--- config.mk ---
export PLATFORM = ihp-sg13g2
export DESIGN_NAME = tanh_pwl_pipe_flat
export DESIGN_NICKNAME = d
export VERILOG_FILES = /design/src/rtl/tanh_pkg.sv /design/src/rtl/tanh_pwl_pipe_if.sv /design/src/rtl/tanh_lut_rf.sv /design/src/rtl/tanh_pwl_pipe.sv /design/src/flat_wrapper.sv
export SDC_FILE = /design/constraint.sdc
export NUM_CORES = 1
export LEC_CHECK = 0
export BUFFER_PORTS_ARGS = -buffer_cell sg13g2_buf_4
export CAP_MARGIN = 10
export CORE_ASPECT_RATIO = 1.4
export CORE_MARGIN = 20
export CORE_UTILIZATION = 63
export CTS_CLUSTER_SIZE = 4
export DETAILED_ROUTE_END_ITERATION = 12
export PLACE_DENSITY = 0.94
export SLEW_MARGIN = 10
export SYNTH_ARGS = -nofsm -noshare
export SYNTH_HDL_FRONTEND = slang
export SYNTH_SLANG_ARGS = --single-unit
--- constraint.sdc ---
create_clock -name clk -period 4.5 [get_ports clk]
set_input_delay 0.45 -clock clk [delete_from_list [all_inputs] [get_ports clk]]
set_output_delay 0.45 -clock clk [all_outputs]
set_load 0.005 [all_outputs]
--- src/rtl/tanh_pkg.sv ---
// tanh_pkg: shared constants for the piecewise-linear tanh unit.
//   DEF_ADDR_W / DEF_FRAC_W / DEF_DATA_W : default geometry
//   DEF_LUT                              : 16 x 8 reset table for the default geometry
//   next_addr()                          : index of the interpolation partner entry
package tanh_pkg;

    localparam int DEF_ADDR_W = 4;
    localparam int DEF_FRAC_W = 4;
    localparam int DEF_DATA_W = 8;

    // Index order follows the two's-complement input: 0..7 positive, 8..15 negative.
    localparam logic signed [7:0] DEF_LUT [16] = '{
        8'sd0,   8'sd12,  8'sd15,  8'sd15,  8'sd15,  8'sd15,  8'sd15,  8'sd15,
        -8'sd15, -8'sd15, -8'sd15, -8'sd15, -8'sd15, -8'sd15, -8'sd15, -8'sd12
    };

    // The last negative segment interpolates across zero into entry 0; the
    // top positive segment has no successor, so it pairs with itself and saturates.
    function automatic int next_addr(input int addr, input int addr_w);
        if (addr == (1 << addr_w) - 1)
            return 0;
        if (addr == (1 << (addr_w - 1)) - 1)
            return addr;
        return addr + 1;
    endfunction

endpackage

--- src/rtl/tanh_pwl_pipe_if.sv ---
// tanh_pwl_pipe_if: sample stream in, result stream out, and the LUT write port.
//   in_valid/in_ready/in_x     : input stream (in_x signed, ADDR_W+FRAC_W bits)
//   out_valid/out_ready/out_y  : result stream (out_y signed, DATA_W bits)
//   lut_we/lut_waddr/lut_wdata : LUT write strobe, address, signed data
//   slave modport: the tanh unit; master modport: the producer/consumer side.
interface tanh_pwl_pipe_if
    import tanh_pkg::*;
#(
    parameter int ADDR_W = DEF_ADDR_W,
    parameter int FRAC_W = DEF_FRAC_W,
    parameter int DATA_W = DEF_DATA_W
);
    localparam int IN_W = ADDR_W + FRAC_W;

    logic                     in_valid;
    logic                     in_ready;
    logic [IN_W-1:0]          in_x;
    logic                     out_valid;
    logic                     out_ready;
    logic signed [DATA_W-1:0] out_y;
    logic                     lut_we;
    logic [ADDR_W-1:0]        lut_waddr;
    logic signed [DATA_W-1:0] lut_wdata;

    modport slave (
        input  in_valid, in_x, out_ready, lut_we, lut_waddr, lut_wdata,
        output in_ready, out_valid, out_y
    );

    modport master (
        output in_valid, in_x, out_ready, lut_we, lut_waddr, lut_wdata,
        input  in_ready, out_valid, out_y
    );

endinterface

--- src/rtl/tanh_lut_rf.sv ---
// tanh_lut_rf: 2^ADDR_W x DATA_W register file holding the tanh breakpoints.
//   clk, reset      : clock, async active-high reset (loads the default table)
//   we/waddr/wdata  : single write port, takes effect at the clock edge
//   raddr           : segment index
//   base, next      : combinational reads of the segment start and its partner
module tanh_lut_rf
    import tanh_pkg::*;
#(
    parameter int ADDR_W = DEF_ADDR_W,
    parameter int DATA_W = DEF_DATA_W
) (
    input  logic                     clk,
    input  logic                     reset,
    input  logic                     we,
    input  logic [ADDR_W-1:0]        waddr,
    input  logic signed [DATA_W-1:0] wdata,
    input  logic [ADDR_W-1:0]        raddr,
    output logic signed [DATA_W-1:0] base,
    output logic signed [DATA_W-1:0] next
);
    localparam int  DEPTH   = 2 ** ADDR_W;
    // The packaged table only makes sense for the geometry it was built for.
    localparam bit  USE_DEF = (ADDR_W == DEF_ADDR_W) && (DATA_W == DEF_DATA_W);

    logic signed [DATA_W-1:0] mem [DEPTH];
    logic [ADDR_W-1:0]        naddr;

    assign naddr = ADDR_W'(next_addr(int'(raddr), ADDR_W));
    assign base  = mem[raddr];
    assign next  = mem[naddr];

    always_ff @(posedge clk or posedge reset) begin
        if (reset) begin
            for (int i = 0; i < DEPTH; i++)
                mem[i] <= USE_DEF ? DATA_W'(DEF_LUT[i[3:0]]) : '0;
        end else if (we) begin
            mem[waddr] <= wdata;
        end
    end

endmodule

--- src/rtl/tanh_pwl_pipe.sv ---
// tanh_pwl_pipe: 3-stage pipelined piecewise-linear tanh.
//   clk, reset : clock, async active-high reset (drops in-flight samples)
//   bus        : slave side of tanh_pwl_pipe_if (streams + LUT write port)
// Stage 1 reads base/next from the LUT, stage 2 multiplies the segment delta
// by the fraction, stage 3 adds the floored scaled delta back onto base.
// A single enable stalls every stage when the output is held.
module tanh_pwl_pipe
    import tanh_pkg::*;
#(
    parameter int ADDR_W = DEF_ADDR_W,
    parameter int FRAC_W = DEF_FRAC_W,
    parameter int DATA_W = DEF_DATA_W
) (
    input  logic          clk,
    input  logic          reset,
    tanh_pwl_pipe_if.slave bus
);
    localparam int IN_W = ADDR_W + FRAC_W;
    localparam int PW   = DATA_W + FRAC_W + 1;

    logic                     en, acc;
    logic [3:1]               vld_pipe;
    logic [ADDR_W-1:0]        addr;
    logic signed [DATA_W-1:0] lut_base, lut_next;

    logic signed [DATA_W-1:0] s1_base, s1_next;
    logic [FRAC_W-1:0]        s1_frac;
    logic signed [DATA_W-1:0] s2_base;
    logic signed [PW-1:0]     s2_prod;
    logic signed [DATA_W-1:0] s3_y;

    logic signed [DATA_W:0]   diff_c;
    logic signed [PW-1:0]     diff_x, frac_x, prod_c;
    logic signed [DATA_W-1:0] y_c;

    assign en  = bus.out_ready | ~vld_pipe[3];
    assign acc = bus.in_valid & en;

    assign bus.in_ready  = en;
    assign bus.out_valid = vld_pipe[3];
    assign bus.out_y     = s3_y;

    assign addr = bus.in_x[IN_W-1 -: ADDR_W];

    tanh_lut_rf #(.ADDR_W(ADDR_W), .DATA_W(DATA_W)) u_lut (
        .clk   (clk),
        .reset (reset),
        .we    (bus.lut_we),
        .waddr (bus.lut_waddr),
        .wdata (bus.lut_wdata),
        .raddr (addr),
        .base  (lut_base),
        .next  (lut_next)
    );

    // One extra bit on the delta covers the full span between two entries;
    // the fraction is zero-extended so it never reads as negative.
    assign diff_c = (DATA_W+1)'(s1_next) - (DATA_W+1)'(s1_base);
    assign diff_x = PW'(diff_c);
    assign frac_x = PW'({1'b0, s1_frac});
    assign prod_c = diff_x * frac_x;

    // Result lies between base and next, so truncation to DATA_W is lossless.
    assign y_c = DATA_W'(PW'(s2_base) + (s2_prod >>> FRAC_W));

    always_ff @(posedge clk or posedge reset) begin
        if (reset) begin
            vld_pipe <= '0;
            s1_base  <= '0;
            s1_next  <= '0;
            s1_frac  <= '0;
            s2_base  <= '0;
            s2_prod  <= '0;
            s3_y     <= '0;
        end else if (en) begin
            vld_pipe <= {vld_pipe[2:1], acc};
            s1_base  <= lut_base;
            s1_next  <= lut_next;
            s1_frac  <= bus.in_x[FRAC_W-1:0];
            s2_base  <= s1_base;
            s2_prod  <= prod_c;
            s3_y     <= y_c;
        end
    end

endmodule

--- src/flat_wrapper.sv ---
// flat-port wrapper written by rule: the top's interface ports become plain ports
module tanh_pwl_pipe_flat import tanh_pkg::*;
#(
    parameter int ADDR_W = DEF_ADDR_W,
    parameter int FRAC_W = DEF_FRAC_W,
    parameter int DATA_W = DEF_DATA_W
)
  (clk, reset, bus_in_valid, bus_in_x, bus_out_ready, bus_lut_we, bus_lut_waddr, bus_lut_wdata, bus_in_ready, bus_out_valid, bus_out_y);
  tanh_pwl_pipe_if #(.ADDR_W(ADDR_W), .FRAC_W(FRAC_W), .DATA_W(DATA_W)) bus_i ();
  input  logic clk;
  input  logic reset;
  input wire logic [$bits(bus_i.in_valid)-1:0] bus_in_valid;
  input wire logic [$bits(bus_i.in_x)-1:0] bus_in_x;
  input wire logic [$bits(bus_i.out_ready)-1:0] bus_out_ready;
  input wire logic [$bits(bus_i.lut_we)-1:0] bus_lut_we;
  input wire logic [$bits(bus_i.lut_waddr)-1:0] bus_lut_waddr;
  input wire logic [$bits(bus_i.lut_wdata)-1:0] bus_lut_wdata;
  output wire logic [$bits(bus_i.in_ready)-1:0] bus_in_ready;
  output wire logic [$bits(bus_i.out_valid)-1:0] bus_out_valid;
  output wire logic [$bits(bus_i.out_y)-1:0] bus_out_y;
  assign bus_i.in_valid = bus_in_valid;
  assign bus_i.in_x = bus_in_x;
  assign bus_i.out_ready = bus_out_ready;
  assign bus_i.lut_we = bus_lut_we;
  assign bus_i.lut_waddr = bus_lut_waddr;
  assign bus_i.lut_wdata = bus_lut_wdata;
  assign bus_in_ready = bus_i.in_ready;
  assign bus_out_valid = bus_i.out_valid;
  assign bus_out_y = bus_i.out_y;
  tanh_pwl_pipe #(.ADDR_W(ADDR_W), .FRAC_W(FRAC_W), .DATA_W(DATA_W)) u_core (.clk(clk), .reset(reset), .bus(bus_i));
endmodule
--- ihp-sg13g2_excerpts/config.mk ---
# Some lines of ihp-sg13g2/config.mk
# A value set with ?= is a default, which the design's own settings replace.
export DONT_USE_CELLS += \
sg13g2_lgcp_1 \
sg13g2_sighold \
sg13g2_slgcp_1 \
sg13g2_dfrbp_2
export IO_PLACER_V ?= Metal2
export IO_PLACER_H ?= Metal3
export CORE_MARGIN ?= 17.5
export PLACE_DENSITY ?= 0.65
export MIN_ROUTING_LAYER    ?= Metal2
export MAX_ROUTING_LAYER    ?= Metal5
--- ihp-sg13g2_excerpts/tech.lef ---
# Some lines of ihp-sg13g2/lef/sg13g2_tech.lef
LAYER Metal1
  TYPE ROUTING ;
  DIRECTION HORIZONTAL ;
  PITCH 0.42 ;
  WIDTH 0.16 ;
END Metal1
LAYER Metal2
  TYPE ROUTING ;
  DIRECTION VERTICAL ;
  PITCH 0.48 ;
  WIDTH 0.20 ;
END Metal2
LAYER Metal3
  TYPE ROUTING ;
  DIRECTION HORIZONTAL ;
  PITCH 0.42 ;
  WIDTH 0.20 ;
END Metal3
LAYER Metal4
  TYPE ROUTING ;
  DIRECTION VERTICAL ;
  PITCH 0.48 ;
  WIDTH 0.20 ;
END Metal4
LAYER Metal5
  TYPE ROUTING ;
  DIRECTION HORIZONTAL ;
  PITCH 0.42 ;
  WIDTH 0.20 ;
END Metal5
# Some lines of ihp-sg13g2/lef/sg13g2_stdcell.lef
SITE CoreSite
  CLASS CORE ;
  SIZE 0.48 BY 3.78 ;
END CoreSite
--- ihp-sg13g2_excerpts/setRC.tcl ---
# Some lines of ihp-sg13g2/setRC.tcl
# kohm/um and pF/um, for estimates until the routed wires are extracted.
set_layer_rc -layer Metal2 -resistance 2.53519E-03 -capacitance 1.69121E-04
set_layer_rc -layer Metal3 -resistance 1.54329E-03 -capacitance 1.82832E-04
set_layer_rc -layer Metal4 -resistance 6.31424E-04 -capacitance 1.66454E-04
set_layer_rc -layer Metal5 -resistance 6.84051E-04 -capacitance 8.57431E-05
set_wire_rc -signal -resistance 2.07259E-03 -capacitance 1.73072E-04
set_wire_rc -clock -resistance 2.48603E-03 -capacitance 1.44812E-04
--- ihp-sg13g2_excerpts/cells.lib ---
/* Excerpt of the cell library that the flow read, with its values unchanged. It holds, for a
   selection of cell families, the type with the most total area after synthesis (run 1). It also
   covers part of the worst setup path after layout (run 1). Delay tables are given for some arcs of
   that path. The other tables are samples, cut to their first index points. Everything else is left
   out. */
/* ihp-sg13g2/lib/sg13g2_stdcell_typ_1p20V_25C.lib */
library (sg13g2_stdcell_typ_1p20V_25C) {
  delay_model : table_lookup;
  capacitive_load_unit (1,pf);
  leakage_power_unit : "1pW";
  time_unit : "1ns";
  voltage_unit : "1V";
  nom_temperature : 25;
  nom_voltage : 1.2;
  operating_conditions (sg13g2_stdcell_typ_1p20V_25C) {
    process : 1;
    temperature : 25;
    voltage : 1.2;
  }
  power_lut_template (POWER_7x7ds1) {
    variable_1 : input_transition_time;
    variable_2 : total_output_net_capacitance;
  }
  lu_table_template (TIMING_DELAY_7x7ds1) {
    variable_1 : input_net_transition;
    variable_2 : total_output_net_capacitance;
  }
  power_lut_template (passive_POWER_7x1ds1) {
    variable_1 : input_transition_time;
  }
  cell (sg13g2_and4_1) {
    area : 14.5152;
    pin (X) {
      direction : "output";
      function : "(A*B*C*D)";
      max_capacitance : 0.3;
      timing () {
        related_pin : "A";
        timing_sense : positive_unate;
        timing_type : combinational;
        cell_rise (TIMING_DELAY_7x7ds1) {
          index_1 ("0.0186, 0.0966, 0.174, 0.3294, 0.6408, 1.263, 2.5074");
          index_2 ("0.001, 0.0234, 0.039, 0.0648, 0.108, 0.18, 0.3");
          values ( \
            "0.113783, 0.19665, 0.242218, 0.314731, 0.434768, 0.634549, 0.966897", \
            "0.14386, 0.227413, 0.2729, 0.345443, 0.465448, 0.665044, 0.997441", \
            "0.168425, 0.252895, 0.298685, 0.371451, 0.491633, 0.691146, 1.02355", \
            "0.205512, 0.291996, 0.338017, 0.410977, 0.531537, 0.730977, 1.06367", \
            "0.258575, 0.351427, 0.397371, 0.469836, 0.589715, 0.788515, 1.12142", \
            "0.332953, 0.439785, 0.486001, 0.559043, 0.678693, 0.87797, 1.20978", \
            "0.438103, 0.566954, 0.618976, 0.693217, 0.813993, 1.01386, 1.3455" \
          );
        }
      }
    }
    pin (A) {
      direction : "input";
      capacitance : 0.00236977;
    }
    pin (B) {
      direction : "input";
      capacitance : 0.00249579;
    }
    pin (C) {
      direction : "input";
      capacitance : 0.00249119;
    }
    pin (D) {
      direction : "input";
      capacitance : 0.00249915;
    }
  }
  cell (sg13g2_dfrbpq_1) {
    area : 48.9888;
    cell_leakage_power : 510.516;
    pin (Q) {
      direction : "output";
      function : "IQ";
      max_capacitance : 0.3;
    }
    pin (CLK) {
      direction : "input";
      capacitance : 0.00276968;
      internal_power () {
        rise_power (passive_POWER_7x1ds1) {
          index_1 ("0.0186, 0.0966, 0.174");
          values ( \
            "0.0110468, 0.0106605, 0.0106869" \
          );
        }
      }
    }
    pin (D) {
      direction : "input";
      capacitance : 0.00141962;
    }
    pin (RESET_B) {
      direction : "input";
      capacitance : 0.00508666;
    }
    ff (IQ,IQN) {
      clear : "RESET_B'";
      clocked_on : "CLK";
      next_state : "D";
    }
  }
  cell (sg13g2_mux4_1) {
    area : 38.1024;
    cell_leakage_power : 464.975;
    pin (X) {
      direction : "output";
      function : "(A0*(!S0*!S1))+(A1*(S0*!S1))+(A2*(!S0*S1))+(A3*(S0*S1))";
      max_capacitance : 0.3;
      internal_power () {
        related_pin : "S1";
        rise_power (POWER_7x7ds1) {
          index_1 ("0.0186, 0.0966");
          index_2 ("0.001, 0.0234");
          values ( \
            "0.00743647, 0.00773567", \
            "0.00772987, 0.00809227" \
          );
        }
      }
    }
    pin (A0) {
      direction : "input";
      capacitance : 0.0027824;
    }
    pin (A1) {
      direction : "input";
      capacitance : 0.00275974;
    }
    pin (A2) {
      direction : "input";
      capacitance : 0.00278105;
    }
    pin (A3) {
      direction : "input";
      capacitance : 0.00284281;
    }
    pin (S0) {
      direction : "input";
      capacitance : 0.00824878;
    }
    pin (S1) {
      direction : "input";
      capacitance : 0.00501805;
    }
  }
  cell (sg13g2_nand2_1) {
    area : 7.2576;
    cell_leakage_power : 81.2456;
    pin (Y) {
      direction : "output";
      function : "!(A*B)";
      max_capacitance : 0.3;
    }
    pin (A) {
      direction : "input";
      capacitance : 0.00288593;
    }
    pin (B) {
      direction : "input";
      capacitance : 0.00297812;
    }
  }
  cell (sg13g2_nor4_2) {
    area : 21.7728;
    pin (Y) {
      direction : "output";
      function : "!(A+B+C+D)";
      max_capacitance : 0.6;
      timing () {
        related_pin : "B";
        timing_sense : negative_unate;
        timing_type : combinational;
        cell_rise (TIMING_DELAY_7x7ds1) {
          index_1 ("0.0186, 0.0966, 0.174, 0.3294, 0.6408, 1.263, 2.5074");
          index_2 ("0.001, 0.0468, 0.078, 0.1296, 0.216, 0.36, 0.6");
          values ( \
            "0.106402, 0.381209, 0.565723, 0.870422, 1.38039, 2.23012, 3.64633", \
            "0.131772, 0.407908, 0.592791, 0.898184, 1.40872, 2.25888, 3.6756", \
            "0.148284, 0.429142, 0.614416, 0.91995, 1.43094, 2.28123, 3.69725", \
            "0.171035, 0.469407, 0.655678, 0.961455, 1.47611, 2.32276, 3.73989", \
            "0.198486, 0.541047, 0.735455, 1.04524, 1.55715, 2.40812, 3.82583", \
            "0.229612, 0.652975, 0.869757, 1.19948, 1.724, 2.5772, 3.99471", \
            "0.283305, 0.82364, 1.08197, 1.45514, 2.02385, 2.90841, 4.33699" \
          );
        }
      }
    }
    pin (A) {
      direction : "input";
      capacitance : 0.00575888;
    }
    pin (B) {
      direction : "input";
      capacitance : 0.00571716;
    }
    pin (C) {
      direction : "input";
      capacitance : 0.00567206;
    }
    pin (D) {
      direction : "input";
      capacitance : 0.00553397;
    }
  }
  cell (sg13g2_o21ai_1) {
    area : 9.072;
    cell_leakage_power : 126.64;
    pin (Y) {
      direction : "output";
      function : "!((A1+A2)*B1)";
      max_capacitance : 0.3;
    }
    pin (A1) {
      direction : "input";
      capacitance : 0.00337155;
    }
    pin (A2) {
      direction : "input";
      capacitance : 0.0033406;
    }
    pin (B1) {
      direction : "input";
      capacitance : 0.00320963;
    }
  }
}
# Yosys cells after proc, flatten, opt, wreduce, memory -nomap -nowiden
# Index checks and enable logic that the tools add are counted.
[word_totals]
input_bits = 25
ff_bits = 179
out_inout_bits = 10
wordCells = 55
[classes]
add_sub_neg = 3
mul = 1
n_bitwise = 6
mux = 15
n_eq_ne = 2
n_lt_le_gt_ge = 4
n_reduce_logical = 1
[ops]
columns = ["cell", "n"]
rows = [
  ["$bwmux W128", 1],
  ["$bmux W8 S4", 2],
  ["$mux W8", 5],
  ["$demux W8 S4", 1],
  ["$ge A5 B5 Y1 const B", 3],
  ["$not A4 Y5", 3],
  ["$mul A9 B5 Y12", 1],
  ["$mux W4", 3],
  ["$sub A8 B8 Y9", 1],
  ["$add A8 B8 Y8", 1],
  ["$lt A5 B1 Y1 const B", 1],
  ["$add A4 B1 Y4 const B", 1],
  ["$eq A4 B1 Y1 const B", 1],
  ["$eq A4 B4 Y1 const B", 1],
  ["$mux W1", 3],
  ["$and A1 B1 Y1", 1],
  ["$logic_and A1 B1 Y1", 1],
  ["$not A1 Y1", 1],
  ["$or A1 B1 Y1", 1],
]

# Logic depth before layout (Yosys ltp)
# Gate-level depths: netlist (run 1).
[depth]
depth_word = 9
ltp_mapped = 21
ltp_nobuf = 15

# By module
# From an unflattened synthesis (run 1), not the netlist that was laid out.
[hier_totals]
hier_cells = 1271
hier_area_um2 = 21434.3
[by_module_without_submodules]
columns = ["mod", "area_per_inst_um2", "n_inst", "cells_per_inst", "seq_area_each_um2"]
rows = [
  ["tanh_lut_rf", 13420.4, 1, 706, 6270.6],
  ["tanh_pwl_pipe", 8013.9, 1, 565, 2302.5],
]

# Worst setup path after synthesis (run 1)
# No wires, ideal clock.
[synth_timing]
path_kind = "reg2reg"
startpoint = "reg u_core.s1_base[1]"
endpoint = "reg u_core.s2_prod[11]"
period_less_slack_ns = 2.693
path_stages_with_launch = 20
arrival_ns = 2.573
n_path_buf = 4
path_slack_ns = 1.807
cell_sequence = "dfrbpq_1 -> buf_16 -> nor2b_2 -> a221oi_1 -> buf_4 -> or3_2 -> buf_4 -> and2_1 -> buf_4 -> a221oi_1 -> xnor2_1 -> xor2_1 -> xnor2_1 -> a22oi_1 -> nor4_2 -> a221oi_1 -> and4_1 -> or3_2 -> a221oi_1 -> nand3b_1"
[synth_via]
elab_chain_cells = 2
[synth_rtl]
columns = ["item", "line", "text"]
rows = [
  ["start: declaration", "tanh_pwl_pipe.sv:26", "logic signed [DATA_W-1:0] s1_base, s1_next;"],
  ["start signal: assignment", "tanh_pwl_pipe.sv:77", "s1_base <= lut_base;"],
  ["$sub A8 B8 Y9", "tanh_pwl_pipe.sv:58", "assign diff_c = (DATA_W+1)'(s1_next) - (DATA_W+1)'(s1_base);"],
  ["$mul A9 B5 Y12", "tanh_pwl_pipe.sv:61", "assign prod_c = diff_x * frac_x;"],
  ["end signal: assignment", "tanh_pwl_pipe.sv:81", "s2_prod <= prod_c;"],
  ["end: declaration", "tanh_pwl_pipe.sv:29", "logic signed [PW-1:0] s2_prod;"],
]
# Every way passes these cells.
# A chain may end at the register's enable or synchronous reset.

# Worst setup path after layout (run 1)
[layout_timing]
startpoint = "reg u_core.s1_base[2]"
endpoint = "reg u_core.s2_prod[11]"
# The elaborated chain is that of the path after synthesis.

# Use of the excerpt's cells after synthesis (run 1)
[synth_cells_by_type]
columns = ["lib_cell", "n", "total_area_um2"]
rows = [
  ["dfrbpq_1", 175, 8573.0],
  ["mux4_1", 75, 2857.7],
  ["o21ai_1", 150, 1360.8],
  ["nand2_1", 158, 1146.7],
  ["nor4_2", 5, 108.9],
  ["and4_1", 4, 58.1],
  ["other types (35)", 573, 6309.9],
  ["total", 1140, 20415.0],
]

# Worst setup path after layout (run 1), arc by arc
# Loads are pin plus wire capacitance. Wire resistance can move a delay away from a plain table lookup.
[layout_launch]
path_kind = "reg2reg"
launch_clock_arrival_ns = 0.3732
[layout_arcs]
columns = ["lib_cell", "pins", "edges", "input_wire_delay_ns", "input_transition_ns", "fanout", "output_load_pF", "cell_delay_ns", "out_arrival_ns"]
rows = [
  ["dfrbpq_1", "CLK to Q", "rise to rise", 0.0000, 0.0314, 6, 0.0300, 0.2460, 0.6192],
  ["nor2b_1", "A to Y", "rise to fall", 0.0003, 0.1272, 5, 0.0256, 0.1386, 0.7582],
  ["buf_1", "A to X", "fall to fall", 0.0004, 0.1015, 5, 0.0192, 0.1326, 0.8911],
  ["or2_1", "B to X", "fall to fall", 0.0003, 0.0686, 1, 0.0045, 0.1167, 1.0081],
  ["o21ai_1", "A2 to Y", "fall to rise", 0.0000, 0.0332, 7, 0.0287, 0.2595, 1.2676],
  ["a221oi_1", "C1 to Y", "rise to fall", 0.0002, 0.3087, 2, 0.0121, 0.1409, 1.4087],
  ["nor4_2", "A to Y", "fall to rise", 0.0002, 0.1322, 7, 0.0325, 0.3343, 1.7432],
  ["a221oi_1", "B1 to Y", "rise to fall", 0.0003, 0.3202, 1, 0.0071, 0.1649, 1.9084],
  ["nor4_2", "B to Y", "fall to rise", 0.0001, 0.1308, 1, 0.0068, 0.1742, 2.0827],
  ["xor2_1", "B to X", "rise to rise", 0.0001, 0.1305, 3, 0.0139, 0.1908, 2.2735],
  ["xnor2_1", "A to Y", "rise to rise", 0.0001, 0.1455, 6, 0.0272, 0.2582, 2.5318],
  ["a21oi_1", "A1 to Y", "rise to fall", 0.0002, 0.2485, 1, 0.0050, 0.1243, 2.6563],
  ["a221oi_1", "B1 to Y", "fall to rise", 0.0001, 0.0855, 4, 0.0167, 0.2605, 2.9168],
  ["and4_1", "A to X", "rise to rise", 0.0002, 0.2653, 2, 0.0084, 0.2185, 3.1355],
  ["or3_2", "A to X", "rise to rise", 0.0001, 0.0625, 2, 0.0092, 0.1124, 3.2480],
  ["a221oi_1", "B1 to Y", "rise to fall", 0.0001, 0.0397, 1, 0.0034, 0.0648, 3.3129],
  ["nand3b_1", "A_N to Y", "fall to fall", 0.0000, 0.0726, 1, 0.0018, 0.1026, 3.4155],
]
[layout_path_end]
arrival_ns = 3.4155
t_required_ns = 4.7604
path_slack_ns = 1.3449

==> qor.csv, run 1 <==
stage,metric,value,unit
grt,top_usage_layer,Metal2,
critical_path,crit_buf_inv,1,
critical_path,critPathMostFrequentCell,a221oi_1,
critical_path,end_kind,flip-flop,
yosys,syn_nets,1165,
timing,fin_tns_setup,0,ns
yosys,ys_warn_count,1,
timing,hold_viol_final,0,
floorplanning,tapCellCount,0,
grt,use_metal2,33.8,%
floorplanning,dieArea,48600,µm²
final_layout,diodes,0,
timing,setup_ws,1.34,ns
grt,grtUsagemetal4,1.90,%
yosys,synth.distinct_cells,41,
grt,antenna_found_initial,0,
final_layout,num-fill-cells,1276,
yosys,avgSynthCellArea,17.9,µm²
clocking,hold_buffers,0,
floorplanning,chipWidth,192,µm
power,power_density,335,nW/µm²
clocking,cts_tree,done,
critical_path,crit_path_cell_trace,nor2b_1 > buf_1 > or2_1 > o21ai_1 > a221oi_1 > nor4_2 > a221oi_1 > nor4_2 > xor2_1 > xnor2_1 > a21oi_1 > a221oi_1 > and4_1 > or3_2 > a221oi_1 > nand3b_1,
power,vdd.ir_drop.worst,3.58,mV
clocking,clk_pin_slew,0.03,ns
critical_path,crit_type,reg -> reg,
run_status,violations,fanout limit,
route,drc,0,
final_layout,syn_to_final_growth,8.19,%
timing,fin_skew,0.0187,ns
clocking,clockBufferDepth,3,
floorplanning,fp-row-count,55,
grt,grtUsagemetal3,14.8,%
yosys,ys_ff_latch,175,
timing,period_minus_slack,3.16,ns
timing,worstMarginPinSlew,0.797,ns
place,dpl_worst_slack,1.46,ns
hold_path,hp-class,in -> reg,
yosys,synth_top_area_cell,dfrbpq_1,
floorplanning,die_y,253,µm
final_layout,finish.utilization,70.0,%
yosys,syn_inst,1140,
floorplanning,initial_core_util,64.7,%
grt,grt_use_total,12.1,%
grt,grt_pass1_vias,9186,
yosys,synth_top_cells_by_count,"dfrbpq_1, nand2_1, o21ai_1",
critical_path,cpMaxStageDelayCell,nor4_2,
route,post_drt_wl_per_cell,35.5,µm
timing,min_period_over_period,70.1,%
floorplanning,core-area,31500,µm²
yosys,ys.flop_type,dfrbpq_1,
critical_path,worstPathArrival,3.42,ns
place,gp_congestion,0.503,
critical_path,critPathTopFamily,simple AND/OR/NAND/NOR gates,
route,vias,9956,
place,dp_hpwl,30800,µm
clocking,insertion_delay,0.38,ns
critical_path,critPathMaxFanout,7,
yosys,yosysSeqAreaShare,42.0,%
grt,overflow,0,
clocking,cts_buffers,49,
route,drt_iter0_drc,1261,
route,ant_nets,0,
clocking,htreeDepth,5,
clocking,post_cts_resized,0,
route,dr.pass1.iters,5,
timing,drv_fanout,1,
yosys,yosys-top-cells-area,"dfrbpq_1, mux4_1, o21ai_1",
clocking,root_buffer,buf_8,
final_layout,nets,1248,
timing,setup_viol,0,
final_layout,drive_gt1_share,8.25,%
flow_run,maxCapViolCount,0,
timing,max_slew_margin,68.2,%
route,wl,43900,µm
place,io_buffers,34,
critical_path,start_kind,flip-flop,
timing,rsz0062_at_grt,false,
clocking,cts_setup_buffers,0,
yosys,synth_most_common_cell,dfrbpq_1,
yosys,syn_area,20400,µm²
yosys,yosysTopAreaCellShare,42.0,%
grt,grt_pass1_wl,67400,µm
critical_path,crit_path_max_incr_delay,0.33,ns
route,via_per_inst,8.06,
floorplanning,num_io_pins,35,
power,p_leak,774,nW
critical_path,crit_required,4.76,ns
clocking,cts.sinks,175,
power,design_power_total,7.41,mW
timing,fmax,317,MHz
timing,slew_viol_final,0,
run_status,status,"complete, but fails checks",
grt,grt_max_degree,17,
-- final cells by class --
type / instances / area [µm²] / area share (%)
inverter: 61 / 341 / 1.54
clock buffer: 49 / 1500 / 6.81
sequential: 175 / 8570 / 38.8
clock inverter: 15 / 81.6 / 0.370
multi-input combinational: 791 / 10300 / 46.6
timing repair buffer: 145 / 1300 / 5.89
-- registers in the layout (all words and copies together) (netlist names) --
name / flops
u_core.vld_pipe: 3
u_core.s1_next: 8
u_core.s1_frac: 4
u_core.u_lut.mem: 128
u_core.s2_base: 8
u_core.s1_base: 8
u_core.s2_prod: 8
u_core.bus.out_y: 8
-- tightest hold or removal path: cells and delay by family --
| kind | cells | cell delay [ns] |
|---|---|---|
| simple gates | 1 | 0.03 |
| compound gates | 1 | 0.04 |
| buf+inv | 1 | 0.06 |
-- final timing paths --
check	from	endpoint	slack, ns	cells past startpoint
setup / recovery	u_core.s1_base[2]$_DFFE_PP0P_	u_core.s2_prod[11]$_DFFE_PP0P_	1.34	16
hold / removal	bus_in_x[3]	u_core.s1_frac[3]$_DFFE_PP0P_	0.24	3
setup reg to reg	u_core.s1_base[2]$_DFFE_PP0P_	u_core.s2_prod[11]$_DFFE_PP0P_	1.34	16
hold reg to reg	u_core.vld_pipe[2]$_DFFE_PP0P_	u_core.vld_pipe[3]$_DFFE_PP0P_	0.28	1
max in group asynchronous	reset	u_core.u_lut.mem[110]$_DFFE_PP0P_	2.77	7
min in group asynchronous	reset	u_core.bus.out_y[5]$_DFFE_PP0P_	0.41	2
-- power breakdown --
group | total (mW) | internal, mW | switching [mW]
Combinational | 2.87 | 1.27 | 1.60
Sequential | 2.94 | 2.69 | 0.255
Clock | 1.60 | 1.07 | 0.534
-- metal layers --
metal | part of all wire (%) | up-vias | routed length (µm)
Metal5 | 0.23 | - | 103
Metal4 | 13 | 11 | 5900
Metal3 | 35 | 814 | 15500
Metal2 | 51 | 4691 | 22400
Metal1 | - | 4440 | -
-- layout by cell type (no fill, tap or decap), types with 10 or more instances in the layout --
cell type and n:
a21o_1 10, inv_1 73, nand2b_1 22, nand3_1 22, nor2b_1 15, nor2_1 42
buf_4 34, a21oi_1 41, nand4_1 20, o21ai_1 150, xor2_1 16, a221oi_1 18
buf_1 110, nand2_1 158, dfrbpq_1 175, xnor2_1 42, mux4_1 75, and2_1 20
mux2_1 65, buf_16 16, a22oi_1 16, nor3_1 15, buf_8 33
-- cells by family after synthesis --
kind of cell	count (synthesis)	synth area share (%)
muxes	140	19.8
DFF	175	42.0
xor gates and xnor gates	58	4.12
AOI/OAI and AO/OA	236	11.3
buffers and inverters	174	7.62
and+or+nand+nor	357	15.2
-- metrics by stage --
stage / cell area (µm²) / cells / hold slack [ns]
after floorplan: 20400 / 1140 / 0.263
after global placement: 20500 / 1172 / 0.266
after detailed placement: 20500 / 1172 / 0.275
after CTS: 22100 / 1236 / 0.222
after global routing: 22100 / 1236 / 0.199
final: 22100 / 1236 / 0.242
(Power assumes the default switching activity.)
==> run 2, diff against run 1 <==
==> constraint.sdc (replaced) <==
create_clock -name clk -period 3.3 [get_ports clk]
set_input_delay 0.33 -clock clk [delete_from_list [all_inputs] [get_ports clk]]
set_output_delay 0.33 -clock clk [all_outputs]
set_load 0.005 [all_outputs]
==> qor.csv, run 2 (synthesis results as in run 1) <==
stage,metric,value,unit
critical_path,crit_type,reg -> reg,
grt,grt_pass1_wl,68700,µm
clocking,cts_tree,done,
floorplanning,dieArea,48600,µm²
power,power_density,457,nW/µm²
place,io_buffers,34,
critical_path,worstPathArrival,3.31,ns
final_layout,finish.utilization,70.1,%
critical_path,worstRegToRegCells,16,
timing,fin_skew,0.00562,ns
clocking,cts_buffers,49,
final_layout,drive_gt1_share,8.50,%
clocking,insertion_delay,0.37,ns
timing,fin_tns_setup,0,ns
critical_path,critPathMaxFanout,7,
critical_path,start_kind,flip-flop,
flow_run,maxCapViolCount,0,
place,gp_congestion,0.496,
clocking,clockBufferDepth,3,
final_layout,layout_commonest_cell,dfrbpq_1,
floorplanning,tapCellCount,0,
final_layout,top_register,u_core.u_lut.mem,
floorplanning,num_io_pins,35,
route,vias,9913,
timing,rsz0062_at_grt,false,
grt,overflow,0,
clocking,cts_setup_buffers,0,
timing,drv_fanout,1,
power,design_power_total,10.1,mW
critical_path,r2r_setup_slack,0.24,ns
critical_path,r2r_start,u_core.s1_base[1]$_DFFE_PP0P_,
place,dp_hpwl,31600,µm
critical_path,crit_required,3.55,ns
floorplanning,fp-row-count,55,
timing,fmax,327,MHz
timing,worstMarginPinSlew,0.787,ns
grt,antenna_found_initial,0,
clocking,hold_buffers,0,
run_status,violations,fanout limit,
route,wl,44800,µm
route,via_per_inst,8.02,
final_layout,final_cell_mix,"dfrbpq_1, nand2_1, o21ai_1",
grt,grt_max_degree,17,
final_layout,syn_to_final_growth,8.22,%
grt,grt_pass1_vias,9225,
route,ant_nets,0,
power,vdd.ir_drop.worst,5.87,mV
final_layout,nets,1248,
hold_path,hold_start,bus_in_x[3],
route,drc,0,
route,drt_iter0_drc,1044,
floorplanning,core-area,31500,µm²
route,post_drt_wl_per_cell,36.2,µm
critical_path,rr_endpoint,u_core.s2_prod[11]$_DFFE_PP0P_,
timing,setup_viol,0,
clocking,cts.sinks,175,
timing,min_period_over_period,92.6,%
final_layout,diodes,0,
clocking,root_buffer,buf_8,
floorplanning,chipWidth,192,µm
final_layout,num-fill-cells,1313,
hold_path,min_to,u_core.s1_frac[3]$_DFFE_PP0P_,
hold_path,hp-class,in -> reg,
grt,grt_use_total,12.4,%
timing,max_slew_margin,68.6,%
clocking,htreeDepth,5,
place,dpl-instance-area,20500,µm²
timing,period_minus_slack,3.06,ns
timing,hold_viol_final,0,
clocking,post_cts_resized,0,
route,dr.pass1.iters,5,
timing,slew_viol_final,0,
floorplanning,initial_core_util,64.7,%
critical_path,end_kind,flip-flop,
clocking,clk_pin_slew,0.03,ns
final_layout,final_cell_area,22100,µm²
hold_path,worstHoldPathCells,3,
run_status,status,"complete, but fails checks",
final_layout,largest_register_ffs,128,
power,p_leak,765,nW
floorplanning,die_y,253,µm
## run 2: changes by cell type in the layout (fill, tap and decap cells not counted)
cell,delta
inv_1,-1
inv_2,+1
buf_1,-2
buf_2,+2
## run 2: area by class of cell
type                            count  area [µm²]  share of cell area, %
Multi-Input combinational cell    791       10300                   46.6
Sequential cell                   175        8570                   38.8
Clock buffer                       49        1500                   6.81
Timing Repair Buffer              145        1300                   5.90
Inverter                           61         343                   1.55
Clock inverter                     15        81.6                  0.370
## run 2: worst max-delay path, stage by stage, from the launching register on
cell,delay (ns)
dfrbpq_1,0.23
nand2b_2,0.15
a221oi_1,0.29
o21ai_1,0.15
buf_2,0.13
and4_1,0.11
nor4_2,0.24
a221oi_1,0.17
nor4_2,0.17
xor2_1,0.20
xnor2_1,0.25
a21oi_1,0.12
a221oi_1,0.24
and4_1,0.21
or3_2,0.11
a221oi_1,0.07
nand3b_1,0.11
## run 2: worst max-delay path by stage
stage	startpoint	end	slack, ns	depth (start not counted)
final	u_core.s1_base[1]$_DFFE_PP0P_	u_core.s2_prod[11]$_DFFE_PP0P_	0.24	16
after CTS	u_core.s1_base[1]$_DFFE_PP0P_	u_core.s2_prod[11]$_DFFE_PP0P_	0.24	15
after detailed placement	u_core.s1_base[0]$_DFFE_PP0P_	u_core.s2_prod[11]$_DFFE_PP0P_	0.24	15
after floorplan	u_core.s1_base[1]$_DFFE_PP0P_	u_core.s2_prod[11]$_DFFE_PP0P_	0.61	19
after global placement	u_core.s1_base[1]$_DFFE_PP0P_	u_core.s2_prod[11]$_DFFE_PP0P_	0.38	15
after global routing	u_core.s1_base[1]$_DFFE_PP0P_	u_core.s2_prod[11]$_DFFE_PP0P_	0.001	16
## run 2: metrics by stage
stage | std cells | hold WS, ns | worst slack, ns
after global routing | 1236 | 0.0899 | 0.00129
after CTS | 1235 | 0.0998 | 0.244
final | 1236 | 0.122 | 0.244
after detailed placement | 1171 | 0.279 | 0.244
after global placement | 1171 | 0.270 | 0.377
after floorplan | 1140 | 0.263 | 0.607
## run 2: where the power goes
part           switching [mW]  internal [mW]
Combinational            2.16           1.73
Clock                   0.736           1.45
Sequential              0.359           3.66
## run 2: routing by layer
metal   global-route usage [%]  up-vias  wire [µm]
Metal5                       0        -         58
Metal4                    2.82        7       6210
Metal2                    34.2     4699      22900
Metal3                    14.7      772      15600
Metal1                       -     4435          -
==> run 3, diff against run 2 <==
--- a/config.mk
+++ b/config.mk
@@ -13,6 +13,7 @@
 export CTS_CLUSTER_SIZE = 4
 export DETAILED_ROUTE_END_ITERATION = 12
 export PLACE_DENSITY = 0.94
+export REMOVE_ABC_BUFFERS = 1
 export SLEW_MARGIN = 10
 export SYNTH_ARGS = -nofsm -noshare
 export SYNTH_HDL_FRONTEND = slang
==> qor.csv, run 3 (synthesis results as in run 1) <==
stage,metric,value,unit
critical_path,worstPathArrival,3.32,ns
critical_path,start_kind,flip-flop,
power,p_leak,782,nW
grt,grt_max_degree,17,
route,dr.pass1.iters,5,
place,io_buffers,34,
final_layout,nets,1250,
clocking,htreeDepth,5,
place,dp_hpwl,29700,µm
floorplanning,chipWidth,192,µm
grt,grt_use_total,12.0,%
hold_path,worstHoldPathCells,3,
timing,fmax,326,MHz
floorplanning,fp-row-count,55,
final_layout,syn_to_final_growth,8.28,%
run_status,status,"complete, but fails checks",
floorplanning,initial_core_util,64.7,%
grt,grt_pass1_wl,66700,µm
flow_run,maxCapViolCount,0,
power,p_comb_share,38.4,%
route,wl,43700,µm
power,switching_share,32.1,%
timing,hold_viol_final,0,
critical_path,path_depth,16,
route,via_per_inst,7.99,
clocking,post_cts_resized,0,
power,vdd.ir_drop.worst,5.86,mV
power,clockPowerShare,21.8,%
critical_path,crit_type,reg -> reg,
clocking,cts_tree,done,
hold_path,hp-class,in -> reg,
grt,grt_pass1_vias,8955,
clocking,insertion_delay,0.38,ns
final_layout,num-fill-cells,1231,
timing,setup_viol,0,
power,p_switching,3.24,mW
route,drc,0,
final_layout,largest_register_ffs,128,
timing,fin_skew,0.0118,ns
route,post_drt_wl_per_cell,35.3,µm
power,power_density,456,nW/µm²
critical_path,crit_path_max_incr_delay,0.26,ns
timing,min_period_over_period,92.9,%
floorplanning,tapCellCount,0,
route,drt_iter0_drc,939,
final_layout,drive_gt1_share,8.40,%
clocking,hold_buffers,0,
timing,rsz0062_at_grt,false,
final_layout,top_register,u_core.u_lut.mem,
critical_path,crit_path_cell_trace,nor2b_2 > a21o_2 > xnor2_1 > buf_1 > a221oi_1 > a221oi_1 > xnor2_1 > xor2_1 > xnor2_1 > a22oi_1 > nor4_2 > a21oi_1 > and4_1 > or3_2 > a221oi_1 > nand3b_1,
grt,overflow,0,
timing,slew_viol_final,0,
critical_path,worstRegToRegCells,16,
floorplanning,die_y,253,µm
timing,period_minus_slack,3.07,ns
clocking,clk_pin_slew,0.03,ns
final_layout,layout_commonest_cell,dfrbpq_1,
grt,antenna_found_initial,0,
place,gp_congestion,0.498,
floorplanning,dieArea,48600,µm²
clocking,clockBufferDepth,3,
final_layout,diodes,0,
critical_path,cpMaxStageDelayCell,nor4_2,
final_layout,final_cell_mix,"dfrbpq_1, nand2_1, o21ai_1",
clocking,cts_setup_buffers,0,
timing,fin_tns_setup,0,ns
timing,drv_fanout,1,
power,design_power_total,10.1,mW
floorplanning,num_io_pins,35,
timing,max_slew_margin,72.3,%
clocking,cts.sinks,175,
run_status,violations,fanout limit,
critical_path,end_kind,flip-flop,
route,ant_nets,0,
floorplanning,core-area,31500,µm²
power,seqPwrFrac,39.8,%
route,vias,9889,
critical_path,critPathMaxFanout,6,
critical_path,crit_buf_inv,1,
critical_path,crit_required,3.55,ns
critical_path,critPathTopFamily,compound AO/OA/AOI/OAI gates,
clocking,root_buffer,buf_8,
clocking,cts_buffers,49,
timing,worstMarginPinSlew,0.695,ns
power,internal-power,6.85,mW
## run 3: worst paths after layout
kind | slack, ns | endpoint | startpoint
max | 0.23 | u_core.s2_prod[11]$_DFFE_PP0P_ | u_core.s1_base[0]$_DFFE_PP0P_
min | 0.11 | u_core.s1_frac[3]$_DFFE_PP0P_ | bus_in_x[3]
max reg2reg | 0.23 | u_core.s2_prod[11]$_DFFE_PP0P_ | u_core.s1_base[0]$_DFFE_PP0P_
min reg2reg | 0.28 | u_core.vld_pipe[3]$_DFFE_PP0P_ | u_core.vld_pipe[2]$_DFFE_PP0P_
max in group asynchronous | 2.00 | u_core.u_lut.mem[123]$_DFFE_PP0P_ | reset
min in group asynchronous | 0.34 | u_core.bus.out_y[6]$_DFFE_PP0P_ | reset
## run 3: stage by stage
stage	hold WS, ns	cell area [µm²]	util (%)	setup WS, ns	std cells
after floorplan	0.263	19200	-	-0.211	1027
after global placement	0.269	20500	65.0	0.382	1170
after detailed placement	0.277	20500	65.0	0.236	1170
after CTS	0.0842	22100	70.0	0.237	1234
after global routing	0.0840	22100	70.1	0.0162	1238
final	0.111	22100	70.1	0.233	1238
## run 3: tightest hold or removal path, stage by stage
cell	delay, ns
buf_4	0.06
nand2_1	0.03
o21ai_1	0.04
## run 3: power groups by stage
stage / logic (mW) / registers (mW) / clock network (mW)
2_1_floorplan: 2.98 / 3.94 / 0
3_3_place_gp: 3.58 / 3.98 / 0
3_5_place_dp: 3.74 / 4.01 / 0
4_1_cts: 3.80 / 4.01 / 2.19
5_1_grt: 4.25 / 4.06 / 2.30
6_report: 3.87 / 4.01 / 2.20
## run 3: routing by layer
layer	GRT usage [%]	wire length (µm)	up-vias
Metal5	0	39	-
Metal4	1.52	5460	8
Metal3	14.9	15600	751
Metal2	33.5	22500	4682
Metal1	-	-	4448
## run 3: layout make-up
| class | count | area, µm² | area share [%] |
|---|---|---|---|
| inverters | 61 | 341 | 1.54 |
| flip-flops and latches | 175 | 8570 | 38.8 |
| multi-input cells | 791 | 10300 | 46.5 |
| clock buffers | 49 | 1500 | 6.80 |
| clock inverters | 15 | 81.6 | 0.369 |
| repair buffers | 147 | 1320 | 5.97 |
